### src/rtl/traffic_phase_scheduler.sv
// rtl/traffic_phase_scheduler.sv - two-road traffic light phase sequencer with latched side-road request
module traffic_phase_scheduler #(
    parameter int MIN_GREEN    = 8,
    parameter int YELLOW_TIME  = 3,
    parameter int ALL_RED_TIME = 1,
    parameter int SIDE_GREEN   = 5
) (
    input  logic       clk,
    input  logic       rst_n,
    input  logic       tick,
    input  logic       button,
    input  logic       hold,
    output logic       main_red,
    output logic       main_yellow,
    output logic       main_green,
    output logic       side_red,
    output logic       side_yellow,
    output logic       side_green,
    output logic [2:0] state,
    output logic       req_pending
);

    typedef enum logic [2:0] {
        MG  = 3'd0,
        MY  = 3'd1,
        AR1 = 3'd2,
        SG  = 3'd3,
        SY  = 3'd4,
        AR2 = 3'd5
    } phase_t;

    localparam logic [7:0] MG_LAST = 8'(MIN_GREEN - 1);
    localparam logic [7:0] Y_LAST  = 8'(YELLOW_TIME - 1);
    localparam logic [7:0] AR_LAST = 8'(ALL_RED_TIME - 1);
    localparam logic [7:0] SG_LAST = 8'(SIDE_GREEN - 1);

    phase_t     state_q, state_d;
    logic [7:0] timer_q, timer_d;
    logic       req_q, req_d;

    always_ff @(posedge clk or negedge rst_n) begin
        if (!rst_n) begin
            state_q <= MG;
            timer_q <= '0;
            req_q   <= 1'b0;
        end else begin
            state_q <= state_d;
            timer_q <= timer_d;
            req_q   <= req_d;
        end
    end

    always_comb begin
        state_d = state_q;
        timer_d = timer_q;
        // Illegal codes recover immediately, even under hold
        if (state_q > AR2) begin
            state_d = MG;
        end else if (!hold && tick) begin
            case (state_q)
                MG: begin
                    if (timer_q >= MG_LAST) begin
                        if (req_q) state_d = MY;
                    end else begin
                        timer_d = timer_q + 8'd1;
                    end
                end
                MY:  if (timer_q == Y_LAST)  state_d = AR1; else timer_d = timer_q + 8'd1;
                AR1: if (timer_q == AR_LAST) state_d = SG;  else timer_d = timer_q + 8'd1;
                SG:  if (timer_q == SG_LAST) state_d = SY;  else timer_d = timer_q + 8'd1;
                SY:  if (timer_q == Y_LAST)  state_d = AR2; else timer_d = timer_q + 8'd1;
                AR2: if (timer_q == AR_LAST) state_d = MG;  else timer_d = timer_q + 8'd1;
                default: state_d = MG;
            endcase
        end
        if (state_d != state_q) timer_d = '0;
        // Entering side green serves the request; a same-cycle press is dropped
        if (state_d == SG && state_q != SG) req_d = 1'b0;
        else                                req_d = req_q | button;
    end

    always_comb begin
        main_red    = 1'b0;
        main_yellow = 1'b0;
        main_green  = 1'b0;
        side_red    = 1'b0;
        side_yellow = 1'b0;
        side_green  = 1'b0;
        case (state_q)
            MG: begin main_green  = 1'b1; side_red    = 1'b1; end
            MY: begin main_yellow = 1'b1; side_red    = 1'b1; end
            SG: begin main_red    = 1'b1; side_green  = 1'b1; end
            SY: begin main_red    = 1'b1; side_yellow = 1'b1; end
            default: begin main_red = 1'b1; side_red = 1'b1; end
        endcase
    end

    assign state       = state_q;
    assign req_pending = req_q;

endmodule

### config.mk
export PLATFORM = asap7
export DESIGN_NAME = traffic_phase_scheduler
export DESIGN_NICKNAME = d
export VERILOG_FILES = /design/src/rtl/traffic_phase_scheduler.sv
export SDC_FILE = /design/constraint.sdc
export NUM_CORES = 1
export LEC_CHECK = 0
export BUFFER_PORTS_ARGS = -buffer_cell BUFx2_ASAP7_75t_R
export CORE_MARGIN = 0.75
export CORE_UTILIZATION = 35
export CORNER = BC
export CTS_BUF_LIST = BUFx2_ASAP7_75t_R
export DETAILED_ROUTE_END_ITERATION = 7
export PLACE_DENSITY_LB_ADDON = 0.2
export REMOVE_ABC_BUFFERS = 1
export SYNTH_ARGS = -nofsm -noshare
export SYNTH_HDL_FRONTEND = slang
export SYNTH_SLANG_ARGS = --single-unit
### constraint.sdc
# times in ps, capacitances in fF
create_clock -name clk -period 545 [get_ports clk]
set_input_delay 81.75 -clock clk [delete_from_list [all_inputs] [get_ports clk]]
set_output_delay 81.75 -clock clk [all_outputs]
set_load 0.5 [all_outputs]
# Word level (Yosys, flattened, before mapping)
# Cells that the tools add are included.
# Widths: inputs -> output; s select.
dict set report totals {
  ff_bits 12
}
dict set report classes {
  bitwise 1
  add_sub_neg 1
  order_cmp 2
  mux 25
  reduce_logical 12
  n_eq_ne 15
}
# operator count
set op_table {}
lappend op_table {{$mux 8} 7}
lappend op_table {{$pmux 8 s4} 1}
lappend op_table {{$mux 3} 9}
lappend op_table {{$pmux 3 s6} 1}
lappend op_table {{$eq 3x2->1 const B} 3}
lappend op_table {{$ne 3x2->1 const B} 3}
lappend op_table {{$add 8x1->8 const B} 1}
lappend op_table {{$eq 8x2->1 const B} 1}
lappend op_table {{$eq 8x3->1 const B} 1}
lappend op_table {{$ge 8x3->1 const B} 1}
lappend op_table {{$logic_not 8->1} 1}
lappend op_table {{$reduce_or 2->1} 4}
lappend op_table {{$mux 1} 7}
lappend op_table {{$reduce_and 7->1} 1}
lappend op_table {{$eq 3x3->1 const B} 2}
lappend op_table {{$ne 3x3->1 const B} 2}
lappend op_table {{$reduce_bool 5->1} 1}
lappend op_table {{$eq 3x1->1 const B} 1}
lappend op_table {{$gt 3x3->1 const B} 1}
lappend op_table {{$logic_not 3->1} 1}
lappend op_table {{$ne 3x3->1} 1}
lappend op_table {{$logic_and 1x1->1} 2}
lappend op_table {{$ne 2x1->1 const B} 1}
lappend op_table {{$reduce_bool 2->1} 1}
lappend op_table {{2 further kinds} 2}

# Depth between registers and ports, before layout
# Gate-level depths: netlist of run 1.
dict set report logic_depth {
  ltp_word 8
  depth_mapped 8
  mapped_depth_nobuf 6
}

# Worst setup path before layout of run 1
# OpenSTA, ideal clock, no wires.
dict set report synth_timing {
  kind {flip-flop to flip-flop}
  start {reg timer_q[5]}
  end {reg timer_q[4]}
  path_stages_with_launch 7
  arrival_ps 218.1
  slack_ps 311.9
  required_time_ps 530.0
  synth_period_minus_slack_ps 233.1
  setup_ps 15.0
  cell_sequence {DFFASRHQNx1 AND5x2 AND3x1 OA211x2 OR4x1 AOI221x1 AND4x1}
}
dict set report synth_between {
  elab_chain_len 8
}
# element line
set synth_rtl {}
lappend synth_rtl {{from (decl)} 38} ;# logic [7:0] timer_q, timer_d;
lappend synth_rtl {{from (signal assigned)} 48} ;# timer_q <= timer_d;
lappend synth_rtl {{$ge 8x3->1, or another cell as far along} 62} ;# if (timer_q >= MG_LAST) begin
lappend synth_rtl {{$mux 3, or another cell as far along} 62}
lappend synth_rtl {{$pmux 3 s6} 60} ;# case (state_q)
lappend synth_rtl {{$mux 3} 59} ;# end else if (!hold && tick) begin
lappend synth_rtl {{$mux 3} 57} ;# if (state_q > AR2) begin
lappend synth_rtl {{$ne 3x3->1} 76} ;# if (state_d != state_q) timer_d = '0;
lappend synth_rtl {{$ne 3x3->1 (no line), or another cell as far along} n/a}
lappend synth_rtl {{$reduce_and 7->1 (no line)} n/a}
# Several ways; a longest one is shown, not always the timed one.
# A chain may end at the register's enable or synchronous reset.

# Final worst setup path of run 1
dict set report layout_timing {
  start {reg state_q[2] (netlist: state[2])}
  end {out side_red}
}
dict set report layout_between {
  elab_chain_len 3
}
# element line
set layout_rtl {}
lappend layout_rtl {{from (decl)} 37} ;# phase_t state_q, state_d;
lappend layout_rtl {{from (signal assigned)} 47} ;# state_q <= state_d;
lappend layout_rtl {{$eq 3x3->1 or $eq 3x2->1 (tied branches)} 89} ;# case (state_q)
lappend layout_rtl {{$reduce_or 2->1 (no line) (*)} n/a}
lappend layout_rtl {{$mux 1 (*)} 89}
lappend layout_rtl {{to (decl)} 16} ;# output logic side_red,
# Every way passes the cells marked *; elsewhere a longest branch is shown, timed or not.

==> flow_metrics.env, run 1 <==
export IMPL_r2r_start="state[2]"
export IMPL_detail_route_iter0_violations=40
export IMPL_hold_violations=0
export IMPL_cts_root_buf="BUFx2_ASAP7_75t_R"
export IMPL_timing_final_crit_share_pct=51.22
export IMPL_synthesis_area_per_instance_um2=0.1289
export IMPL_worst_path_largest_cell_delay_ps=78
export IMPL_vias_per_cell=6.457
export IMPL_final_design_instance_area_without_fill_um2=17.90
export IMPL_cp_depth=4
export IMPL_timing_final_max_slew_violations=0
export IMPL_first_pass_iters=3
export IMPL_grt_pass1_wl_um=511
export IMPL_design_final_nets=146
export IMPL_worst_slack_ps=265.8
export IMPL_reg2reg_to="timer_q[4]"
export IMPL_io_buffer_count=14
export IMPL_reg2reg_slack_ps=273
export IMPL_timing_critical_path_arrival_ps=197
export IMPL_fin_skew_ps=2.303
export IMPL_io_pins=15
export IMPL_detailroute_via_count=1214
export IMPL_cp_required_ps=463
export IMPL_num_antenna_cells=0
export IMPL_slew_headroom_pct=73.08
export IMPL_run_status="complete, no violations"
export IMPL_first_global_vias=1068
export IMPL_final_worst_path_period_need_ps=279.2
export IMPL_post_route_drc_count=0
export IMPL_cts_tree="done"
export IMPL_critical_path_top_delay_family="flip-flops"
export IMPL_die_y_um=8.119
export IMPL_worst_setup_hold_path_clk_slew_ps=19
export IMPL_grt_max_degree=16
export IMPL_ys_async_sr_fraction_pct=100.0
export IMPL_place_detailed_instances=184
export IMPL_worstSetupStartpoint="state[2]"
export IMPL_synth_top_cells_by_count="AND3x1_ASAP7_75t_R (18), INVx1_ASAP7_75t_R (14), DFFASRHQNx1_ASAP7_75t_R (12), AND4x1_ASAP7_75t_R (8), XNOR2x2_ASAP7_75t_R (7)"
export IMPL_cts_setup_buffers=0
export IMPL_setup_worst_path_start_class="register"
export IMPL_synth_top_cells_by_area="DFFASRHQNx1_ASAP7_75t_R (30%), AND3x1_ASAP7_75t_R (10%), XNOR2x2_ASAP7_75t_R (7.3%)"
export IMPL_worst_pin_slew_ps=86.15
export IMPL_synth_sequential_area_ratio_pct=29.66
export IMPL_cts_root_to_sink_buffers=2
export IMPL_final_instance_count_excl_fill=188
export IMPL_synth_largest_area_cell="DFFASRHQNx1_ASAP7_75t_R"
export IMPL_hold_fix_buffer_count_after_cts=0
export IMPL_post_route_cells_drive_above_1_share_pct=33.57
export IMPL_synth_most_common_cell="AND3x1_ASAP7_75t_R"
export IMPL_cts_made_buffers=3
export IMPL_slowest_stage="DFFASRHQNx1_ASAP7_75t_R"
export IMPL_syn_cell_area_um2=15.34
export IMPL_post_synth_top_area_fraction_pct=29.66
export IMPL_yosysUniqueCellTypes=33
export IMPL_floorplan_die_area_um2=65.92
export IMPL_cp_cell_sequence="INVx1 -> AND3x1 -> NOR2x1 -> BUFx2"
export IMPL_ctsResizeCount=0
export IMPL_worstSkewPairLatency_ps=31
export IMPL_timing_final_setup_violations=0
export IMPL_endpoint="side_red"
export IMPL_whs_ps=43.57
export IMPL_crit_type="register to output pin"
export IMPL_ant_nets=0
export IMPL_p_leak_nw=9.545
export IMPL_grt_util_all_layers_pct=5.963
export IMPL_die_x_um=8.119
export IMPL_global_route_overflow_total=0
export IMPL_worstRegToRegCells=6
export IMPL_ys_dominant_reg_cell="DFFASRHQNx1_ASAP7_75t_R"
export IMPL_hold_path_depth=1
export IMPL_yosys_warnings=1
export IMPL_power_ir_vdd_worst_uv=1421
export IMPL_critPathMaxFanout=15
export IMPL_timing_critical_path_to_type="output pin"
export IMPL_max_cap_violations=0
export IMPL_cell_area_after_placement_um2=17.63
export IMPL_cts_htree_levels=1
export IMPL_area_growth_synth_to_final_pct=16.73
export IMPL_initial_utilization_pct=35.93
export IMPL_dp_final_hpwl_um=227.5
export IMPL_maxClockFrequency_mhz=3582
export IMPL_grt_setup_unrepaired="false"
export IMPL_dpl_worst_slack_ps=280.7
export IMPL_setup_total_negative_slack_ps=0
export IMPL_core_area_um2=42.69
export IMPL_powerDensity_nw_per_um2=10860
export IMPL_synthCells=119
export IMPL_finalWeightedCongestion=0.5104
export IMPL_ys_seq_elements=12
export IMPL_buffers_plus_inverters_on_the_worst_setup_path=2
export IMPL_wl_per_cell_um=1.670
export IMPL_postRouteWirelength_um=314
export IMPL_rows=24
export IMPL_holdCritPathClass="register to register"
export IMPL_tritoncts_num_sinks=12
area by class of cell:
type,instances,area (µm²)
clock buffers,3,0.2187
fillers,216,24.79
multi-input cells,82,9.390
flip-flops and latches,12,4.549
tie cells,12,0.5249
clock inverters,1,0.05832
repair buffers,14,1.021
well taps,48,1.400
inverters,16,0.7436
sequential cells by signal, summed over array words and instances (netlist names):
| name | count |
|---|---|
| req_pending | 1 |
| timer_q | 8 |
| state | 3 |
per-layer routing:
layer,up-vias,global-route usage (%),routed length [µm]
M1,458,-,-
M2,670,14.52,129
M3,74,11.56,155
M4,12,1.625,23
M5,0,1.054,5
M6,0,0,0
M7,-,0,0
cells in the final DEF (no fill, tap or decap):
| cell | count |
|---|---|
| AO21x1_ASAP7_75t_R | 2 |
| AO32x1_ASAP7_75t_R | 1 |
| INVx2_ASAP7_75t_R | 2 |
| AND5x2_ASAP7_75t_R | 1 |
| DFFASRHQNx1_ASAP7_75t_R | 12 |
| NAND3x1_ASAP7_75t_R | 1 |
| OA211x2_ASAP7_75t_R | 4 |
| BUFx2_ASAP7_75t_R | 17 |
| OAI22x1_ASAP7_75t_R | 1 |
| AND4x1_ASAP7_75t_R | 8 |
| AO211x2_ASAP7_75t_R | 1 |
| AND3x1_ASAP7_75t_R | 18 |
| XOR2x2_ASAP7_75t_R | 1 |
| OA21x2_ASAP7_75t_R | 3 |
| AO221x1_ASAP7_75t_R | 2 |
| NOR2x1_ASAP7_75t_R | 4 |
| AOI221x1_ASAP7_75t_R | 2 |
| OR2x2_ASAP7_75t_R | 4 |
| INVx1_ASAP7_75t_R | 14 |
| OAI21x1_ASAP7_75t_R | 2 |
| AND2x2_ASAP7_75t_R | 4 |
| AND5x1_ASAP7_75t_R | 4 |
| OR4x1_ASAP7_75t_R | 3 |
| AOI22x1_ASAP7_75t_R | 1 |
| OR3x1_ASAP7_75t_R | 2 |
| OA31x2_ASAP7_75t_R | 1 |
| XNOR2x2_ASAP7_75t_R | 7 |
| NAND2x1_ASAP7_75t_R | 3 |
| TIEHIx1_ASAP7_75t_R | 12 |
| NAND2x2_ASAP7_75t_R | 1 |
| INVx3_ASAP7_75t_R | 1 |
| AOI21x1_ASAP7_75t_R | 1 |
through the flow:
stage                     total power (W)  utilization [%]
after floorplan                 0.0001469                -
after global placement          0.0001736            41.29
after detailed placement        0.0001736            41.29
after CTS                       0.0001945            41.94
after global routing            0.0002027            41.94
final                           0.0001945            41.94
worst min-delay path by stage:
stage,startpoint,end,slack (ps)
after global routing,req_pending,req_pending,46
after global placement,req_pending,req_pending,44
after floorplan,req_pending,req_pending,41
after detailed placement,req_pending,req_pending,44
after CTS,req_pending,req_pending,44
final,req_pending,req_pending,44
logic make-up (layout without fill, tap and decap cells):
group / count (synthesis) / in the layout / share of synthesized area, %
simple gates: 53 / 53 / 34.22
compound gates: 21 / 21 / 18.63
other cells: 1 / 12 / 0.2852
flops: 12 / 12 / 29.66
xor+xnor: 8 / 8 / 8.365
buf+inv: 24 / 34 / 8.840
power by group:
group	total, W	leakage [nW]	switching (W)	internal [W]
sequential	0.0000594	1.29	0.0000245	0.0000349
clock	0.0000207	0.163	0.0000127	0.00000803
combinational	0.000114	8.09	0.0000548	0.0000595
No activity file was read; power rests on OpenSTA's default activity.
==> run 2, diff against run 1 <==
==> constraint.sdc (replaced) <==
# times in ps, capacitances in fF
create_clock -name clk -period 227 [get_ports clk]
set_input_delay 34.05 -clock clk [delete_from_list [all_inputs] [get_ports clk]]
set_output_delay 34.05 -clock clk [all_outputs]
set_load 0.5 [all_outputs]
==> run 2 against run 1 <==
Compared with the run above: non-clock buffer count rose by 17; flip-flop and latch count unchanged; critical endpoint is now timer_q[4]; largest power group unchanged; first-iteration DRC count shrank 38%; global-route usage is 0.25 points higher; final cell count grew 9.0%.
==> flow_metrics.env, run 2 (synthesized netlist as in run 1, its figures left out) <==
export IMPL_r2r_start="timer_q[0]"
export IMPL_multiInputGateArea_um2=9.535
export IMPL_dp_final_hpwl_um=247.7
export IMPL_cts_root_buf="BUFx2_ASAP7_75t_R"
export IMPL_tritoncts_num_sinks=12
export IMPL_max_flop_register="timer_q"
export IMPL_cp_cell_sequence="OR3x1 -> AO211x2 -> NOR2x1 -> OR4x1 -> AOI221x1 -> BUFx6f -> AND4x1"
export IMPL_worst_path_largest_cell_delay_ps=70
export IMPL_initial_utilization_pct=35.93
export IMPL_worstSkewPairLatency_ps=32
export IMPL_cts_made_buffers=3
export IMPL_cell_area_after_placement_um2=18.79
export IMPL_power_ir_vdd_worst_uv=4658
export IMPL_detail_route_iter0_violations=25
export IMPL_hold_fix_buffer_count_after_cts=0
export IMPL_fin_skew_ps=3.029
export IMPL_io_buffer_count=14
export IMPL_reg2reg_slack_ps=3
export IMPL_core_area_um2=42.69
export IMPL_post_route_cells_drive_above_1_share_pct=42.04
export IMPL_global_route_overflow_total=0
export IMPL_slowest_stage="DFFASRHQNx1_ASAP7_75t_R"
export IMPL_first_pass_iters=3
export IMPL_die_x_um=8.119
export IMPL_worstSetupStartpoint="timer_q[0]"
export IMPL_timing_final_setup_violations=0
export IMPL_nFillCells=236
export IMPL_grt_pass1_wl_um=519
export IMPL_finalWeightedCongestion=0.5014
export IMPL_num_antenna_cells=0
export IMPL_whs_ps=1.988
export IMPL_maxClockFrequency_mhz=4463
export IMPL_timing_final_max_slew_violations=0
export IMPL_endpoint="timer_q[4]"
export IMPL_io_pins=15
export IMPL_detailroute_via_count=1234
export IMPL_largest_register_ff_count=8
export IMPL_critPathMaxFanout=9
export IMPL_first_global_vias=1142
export IMPL_mostFrequentLayoutCells="AND3x1_ASAP7_75t_R (17), BUFx2_ASAP7_75t_R (17), INVx1_ASAP7_75t_R (14), BUFx3_ASAP7_75t_R (14)"
export IMPL_p_leak_nw=12.10
export IMPL_final_seq_area_um2=4.549
export IMPL_cts_tree="done"
export IMPL_utilization_pct=46.17
export IMPL_worst_pin_slew_ps=70.06
export IMPL_cts_htree_levels=1
export IMPL_rows=24
export IMPL_worstRegToRegCells=7
export IMPL_powerDensity_nw_per_um2=26570
export IMPL_slew_headroom_pct=78.11
export IMPL_cts_root_to_sink_buffers=2
export IMPL_die_y_um=8.119
export IMPL_timing_final_crit_share_pct=98.71
export IMPL_wl_per_cell_um=1.546
export IMPL_final_design_instance_area_without_fill_um2=19.71
export IMPL_grt_max_degree=15
export IMPL_setup_worst_path_start_class="register"
export IMPL_final_worst_path_period_need_ps=224.1
export IMPL_floorplan_die_area_um2=65.92
export IMPL_cp_required_ps=246
export IMPL_hold_violations=0
export IMPL_crit_type="register to register"
export IMPL_postRouteWirelength_um=317
export IMPL_holdCritPathClass="input port to async pin"
export IMPL_grt_util_all_layers_pct=6.209
export IMPL_timing_critical_path_to_type="register"
export IMPL_worst_setup_hold_path_clk_slew_ps=20
export IMPL_timing_critical_path_arrival_ps=243
export IMPL_grt_setup_unrepaired="true"
export IMPL_max_cap_violations=0
export IMPL_design_final_nets=163
export IMPL_run_status="complete, no violations"
export IMPL_vias_per_cell=6.020
export IMPL_reg2reg_to="timer_q[4]"
export IMPL_area_growth_synth_to_final_pct=28.52
export IMPL_ant_nets=0
export IMPL_post_route_drc_count=0
[run 2: cell count changes in the layout (fill, tap and decap cells not counted), sizes merged]
cell	change
BUF	+17
[run 2: worst max-delay path, delay by kind of cell (launching register included)]
family	cells	cell delay [ps]
flip-flops	1	70
AO/OA/AOI/OAI	2	39
AND/OR/NAND/NOR	4	83
buffers and inverters	1	17
[run 2: worst min-delay path by stage]
stage                     slack (ps)  start           to  cells after the start
after floorplan                   17  rst_n  req_pending                      0
after global placement            39  rst_n   timer_q[3]                      1
after detailed placement          38  rst_n  req_pending                      1
after CTS                          3  rst_n     state[1]                      1
after global routing               2  rst_n     state[1]                      1
final                              2  rst_n     state[1]                      1
[run 2: metrics by stage]
stage	instances	TNS (ps)	setup slack (ps)	power, W
2_1_floorplan	122	-116.1	-17.65	0.0003526
3_3_place_gp	196	-30.25	-6.917	0.0004464
3_5_place_dp	196	-64.11	-11.80	0.0004470
4_1_cts	203	0	3.213	0.0005086
5_1_grt	205	-1.269	-1.269	0.0005456
6_report	205	0	2.931	0.0005237
[run 2: power breakdown]
| group | internal [W] | leakage (nW) | switching (W) |
|---|---|---|---|
| Sequential | 0.0000837 | 1.29 | 0.0000258 |
| Clock | 0.0000193 | 0.163 | 0.0000306 |
| Combinational | 0.000188 | 10.6 | 0.000176 |
[run 2: repair_timing]
item | in CTS | in global routing
pin swaps | 2 | 2
endpoints found under the setup margin | 8 | 3
setup buffers | 3 | 2
hold endpoints to repair | 0 | 0
resized for setup | 1 | 1
[run 2: area by class of cell]
type,instances,area share [%]
repair buffers,31,13.61
clock inverters,1,0.2959
inverters,16,3.772
clock buffers,3,1.109
well taps,48,7.101
flip-flops and latches,12,23.08
multi-input cells,82,48.37
tie cells,12,2.663
[run 2: routing by layer]
layer	wire, µm	vias to the layer above	track usage, %	part of all wire (%)
M1	-	491	-	-
M2	130	679	14.21	41
M3	159	55	12.66	50
M4	23	9	2.250	7.3
M5	3	0	0.7246	0.95
M6	0	0	0	0
M7	0	-	0	0
==> run 3, diff against run 2 <==
--- a/config.mk
+++ b/config.mk
@@ -7,7 +7,7 @@
 export LEC_CHECK = 0
 export BUFFER_PORTS_ARGS = -buffer_cell BUFx2_ASAP7_75t_R
 export CORE_MARGIN = 0.75
-export CORE_UTILIZATION = 35
+export CORE_UTILIZATION = 30
 export CORNER = BC
 export CTS_BUF_LIST = BUFx2_ASAP7_75t_R
 export DETAILED_ROUTE_END_ITERATION = 7
==> run 3 against run 2 <==
Compared with the run above: highest routed layer unchanged; routed wire length is 0.95% higher; core utilization is 6.5 points lower; register-to-register slack worse by 2 ps; critical path type unchanged; flip-flop and latch count stayed put.
==> flow_metrics.env, run 3 (synthesized netlist as in run 1, its figures left out) <==
export IMPL_cts_root_to_sink_buffers=2
export IMPL_max_flop_register="timer_q"
export IMPL_post_route_cells_drive_above_1_share_pct=41.77
export IMPL_initial_utilization_pct=30.65
export IMPL_finalWeightedCongestion=0.5190
export IMPL_cts_setup_buffers=0
export IMPL_wl_per_cell_um=1.524
export IMPL_intPower_w=0.0002955
export IMPL_max_cap_violations=0
export IMPL_largest_register_ff_count=8
export IMPL_maxUsedRoutingLayer="M5"
export IMPL_cts_made_buffers=3
export IMPL_slowest_stage="DFFASRHQNx1_ASAP7_75t_R"
export IMPL_grt_util_all_layers_pct=5.333
export IMPL_setup_worst_path_start_class="register"
export IMPL_holdCritPathClass="input port to async pin"
export IMPL_utilization_pct=39.63
export IMPL_area_growth_synth_to_final_pct=29.28
export IMPL_io_pins=15
export IMPL_sw_frac_of_total_pct=43.72
export IMPL_vias_per_cell=5.829
export IMPL_cts_htree_levels=1
export IMPL_cell_area_after_placement_um2=19.44
export IMPL_cp_required_ps=246
export IMPL_design_final_nets=164
export IMPL_cts_root_buf="BUFx2_ASAP7_75t_R"
export IMPL_worstSkewPairLatency_ps=31
export IMPL_core_area_um2=50.04
export IMPL_p_leak_nw=11.96
export IMPL_grt_setup_unrepaired="true"
export IMPL_final_design_instance_area_without_fill_um2=19.83
export IMPL_mostFrequentLayoutCells="AND3x1_ASAP7_75t_R (17), BUFx2_ASAP7_75t_R (17), BUFx3_ASAP7_75t_R (16), INVx1_ASAP7_75t_R (14)"
export IMPL_cts_tree="done"
export IMPL_route_layer_m2_wl_um=150
export IMPL_final_worst_path_period_need_ps=226.4
export IMPL_m3_wirelength_um=146
export IMPL_timing_final_max_slew_violations=0
export IMPL_final_instance_count_excl_fill=210
export IMPL_fin_skew_ps=2.145
export IMPL_first_global_vias=1124
export IMPL_whs_ps=4.058
export IMPL_p_switching_w=0.0002295
export IMPL_dp_final_hpwl_um=251
export IMPL_num_antenna_cells=0
export IMPL_slew_headroom_pct=85.71
export IMPL_grt_max_degree=13
export IMPL_routed_wl_m4_um=20
export IMPL_ctsResizeCount=0
export IMPL_worst_path_largest_cell_delay_ps=48
export IMPL_place_detailed_instances=206
export IMPL_power_frac_comb_pct=71.2
export IMPL_power_ir_vdd_worst_uv=5482
export IMPL_grt_pass1_wl_um=523
export IMPL_tritoncts_num_sinks=12
export IMPL_floorplan_die_area_um2=74.82
export IMPL_timing_critical_path_to_type="register"
export IMPL_ant_nets=0
export IMPL_hold_fix_buffer_count_after_cts=0
export IMPL_timing_final_crit_share_pct=99.75
export IMPL_first_pass_iters=3
export IMPL_cp_cell_sequence="AND5x2 -> AND3x4 -> OA211x2 -> OR4x1 -> AOI221x1 -> BUFx6f -> AND4x1"
export IMPL_io_buffer_count=14
export IMPL_postRouteWirelength_um=320
export IMPL_crit_type="register to register"
export IMPL_critPathMaxFanout=8
export IMPL_die_y_um=8.650
export IMPL_die_x_um=8.650
export IMPL_detailroute_via_count=1224
export IMPL_worst_setup_hold_path_clk_slew_ps=17
export IMPL_rows=26
export IMPL_hold_violations=0
export IMPL_power_share_sequential_pct=19.7
export IMPL_timing_critical_path_arrival_ps=245
export IMPL_post_route_drc_count=0
export IMPL_run_status="complete, no violations"
export IMPL_worst_pin_slew_ps=45.73
export IMPL_clock_power_share_pct=9.1
export IMPL_powerDensity_nw_per_um2=26480
export IMPL_timing_final_setup_violations=0
export IMPL_detail_route_iter0_violations=14
export IMPL_maxClockFrequency_mhz=4416
export IMPL_global_route_overflow_total=0
## run 3: changes by cell type in the layout (fill, tap and decap cells not counted), sizes merged
cell	before	now
BUF	34	35
## run 3: cell type report
class	count	area, µm²
clock inverter	1	0.05832
timing repair buffer	32	2.712
multi-input combinational	82	9.506
clock buffer	3	0.2187
fill	271	30.21
sequential	12	4.549
tap	52	1.516
tie	12	0.5249
inverter	16	0.7436
## run 3: metrics by stage
stage               total power [W]  setup slack (ps)  setup TNS [ps]
finish                    0.0005251            0.5626               0
global route              0.0005472            -4.173          -25.24
CTS                       0.0005222             2.266               0
detailed placement        0.0004741             4.693               0
global placement          0.0004751             7.555               0
floorplan                 0.0003526            -17.65          -116.1
## run 3: final timing paths
check	from	endpoint	slack, ps	cells after the start
setup / recovery	timer_q[3]	timer_q[4]	0.6	7
hold / removal	rst_n	req_pending	4	1
setup reg to reg	timer_q[3]	timer_q[4]	0.6	7
hold reg to reg	req_pending	req_pending	45	1
max in group asynchronous	rst_n	timer_q[1]	213	1
min in group clk	button	req_pending	13	3
## run 3: routing by layer
layer	up-vias	global-route usage [%]
M6	0	0
M7	-	0
M4	7	1.962
M3	44	10.19
M2	679	13.19
M5	0	0.4009
M1	494	-
## run 3: worst max-delay path, delay by kind of cell, from the launching register on
| kind | cells | cell delay [ps] |
|---|---|---|
| buffers and inverters | 1 | 17 |
| AOI/OAI and AO/OA | 2 | 41 |
| and+or+nand+nor | 4 | 106 |
| DFF | 1 | 48 |
## run 3: power groups by stage
stage | combinational, W | clock (W) | sequential (W)
after floorplan | 0.000218 | 0 | 0.000135
after global placement | 0.000370 | 0 | 0.000105
after detailed placement | 0.000369 | 0 | 0.000105
after CTS | 0.000370 | 0.0000486 | 0.000103
after global routing | 0.000390 | 0.0000520 | 0.000105
final | 0.000374 | 0.0000476 | 0.000104
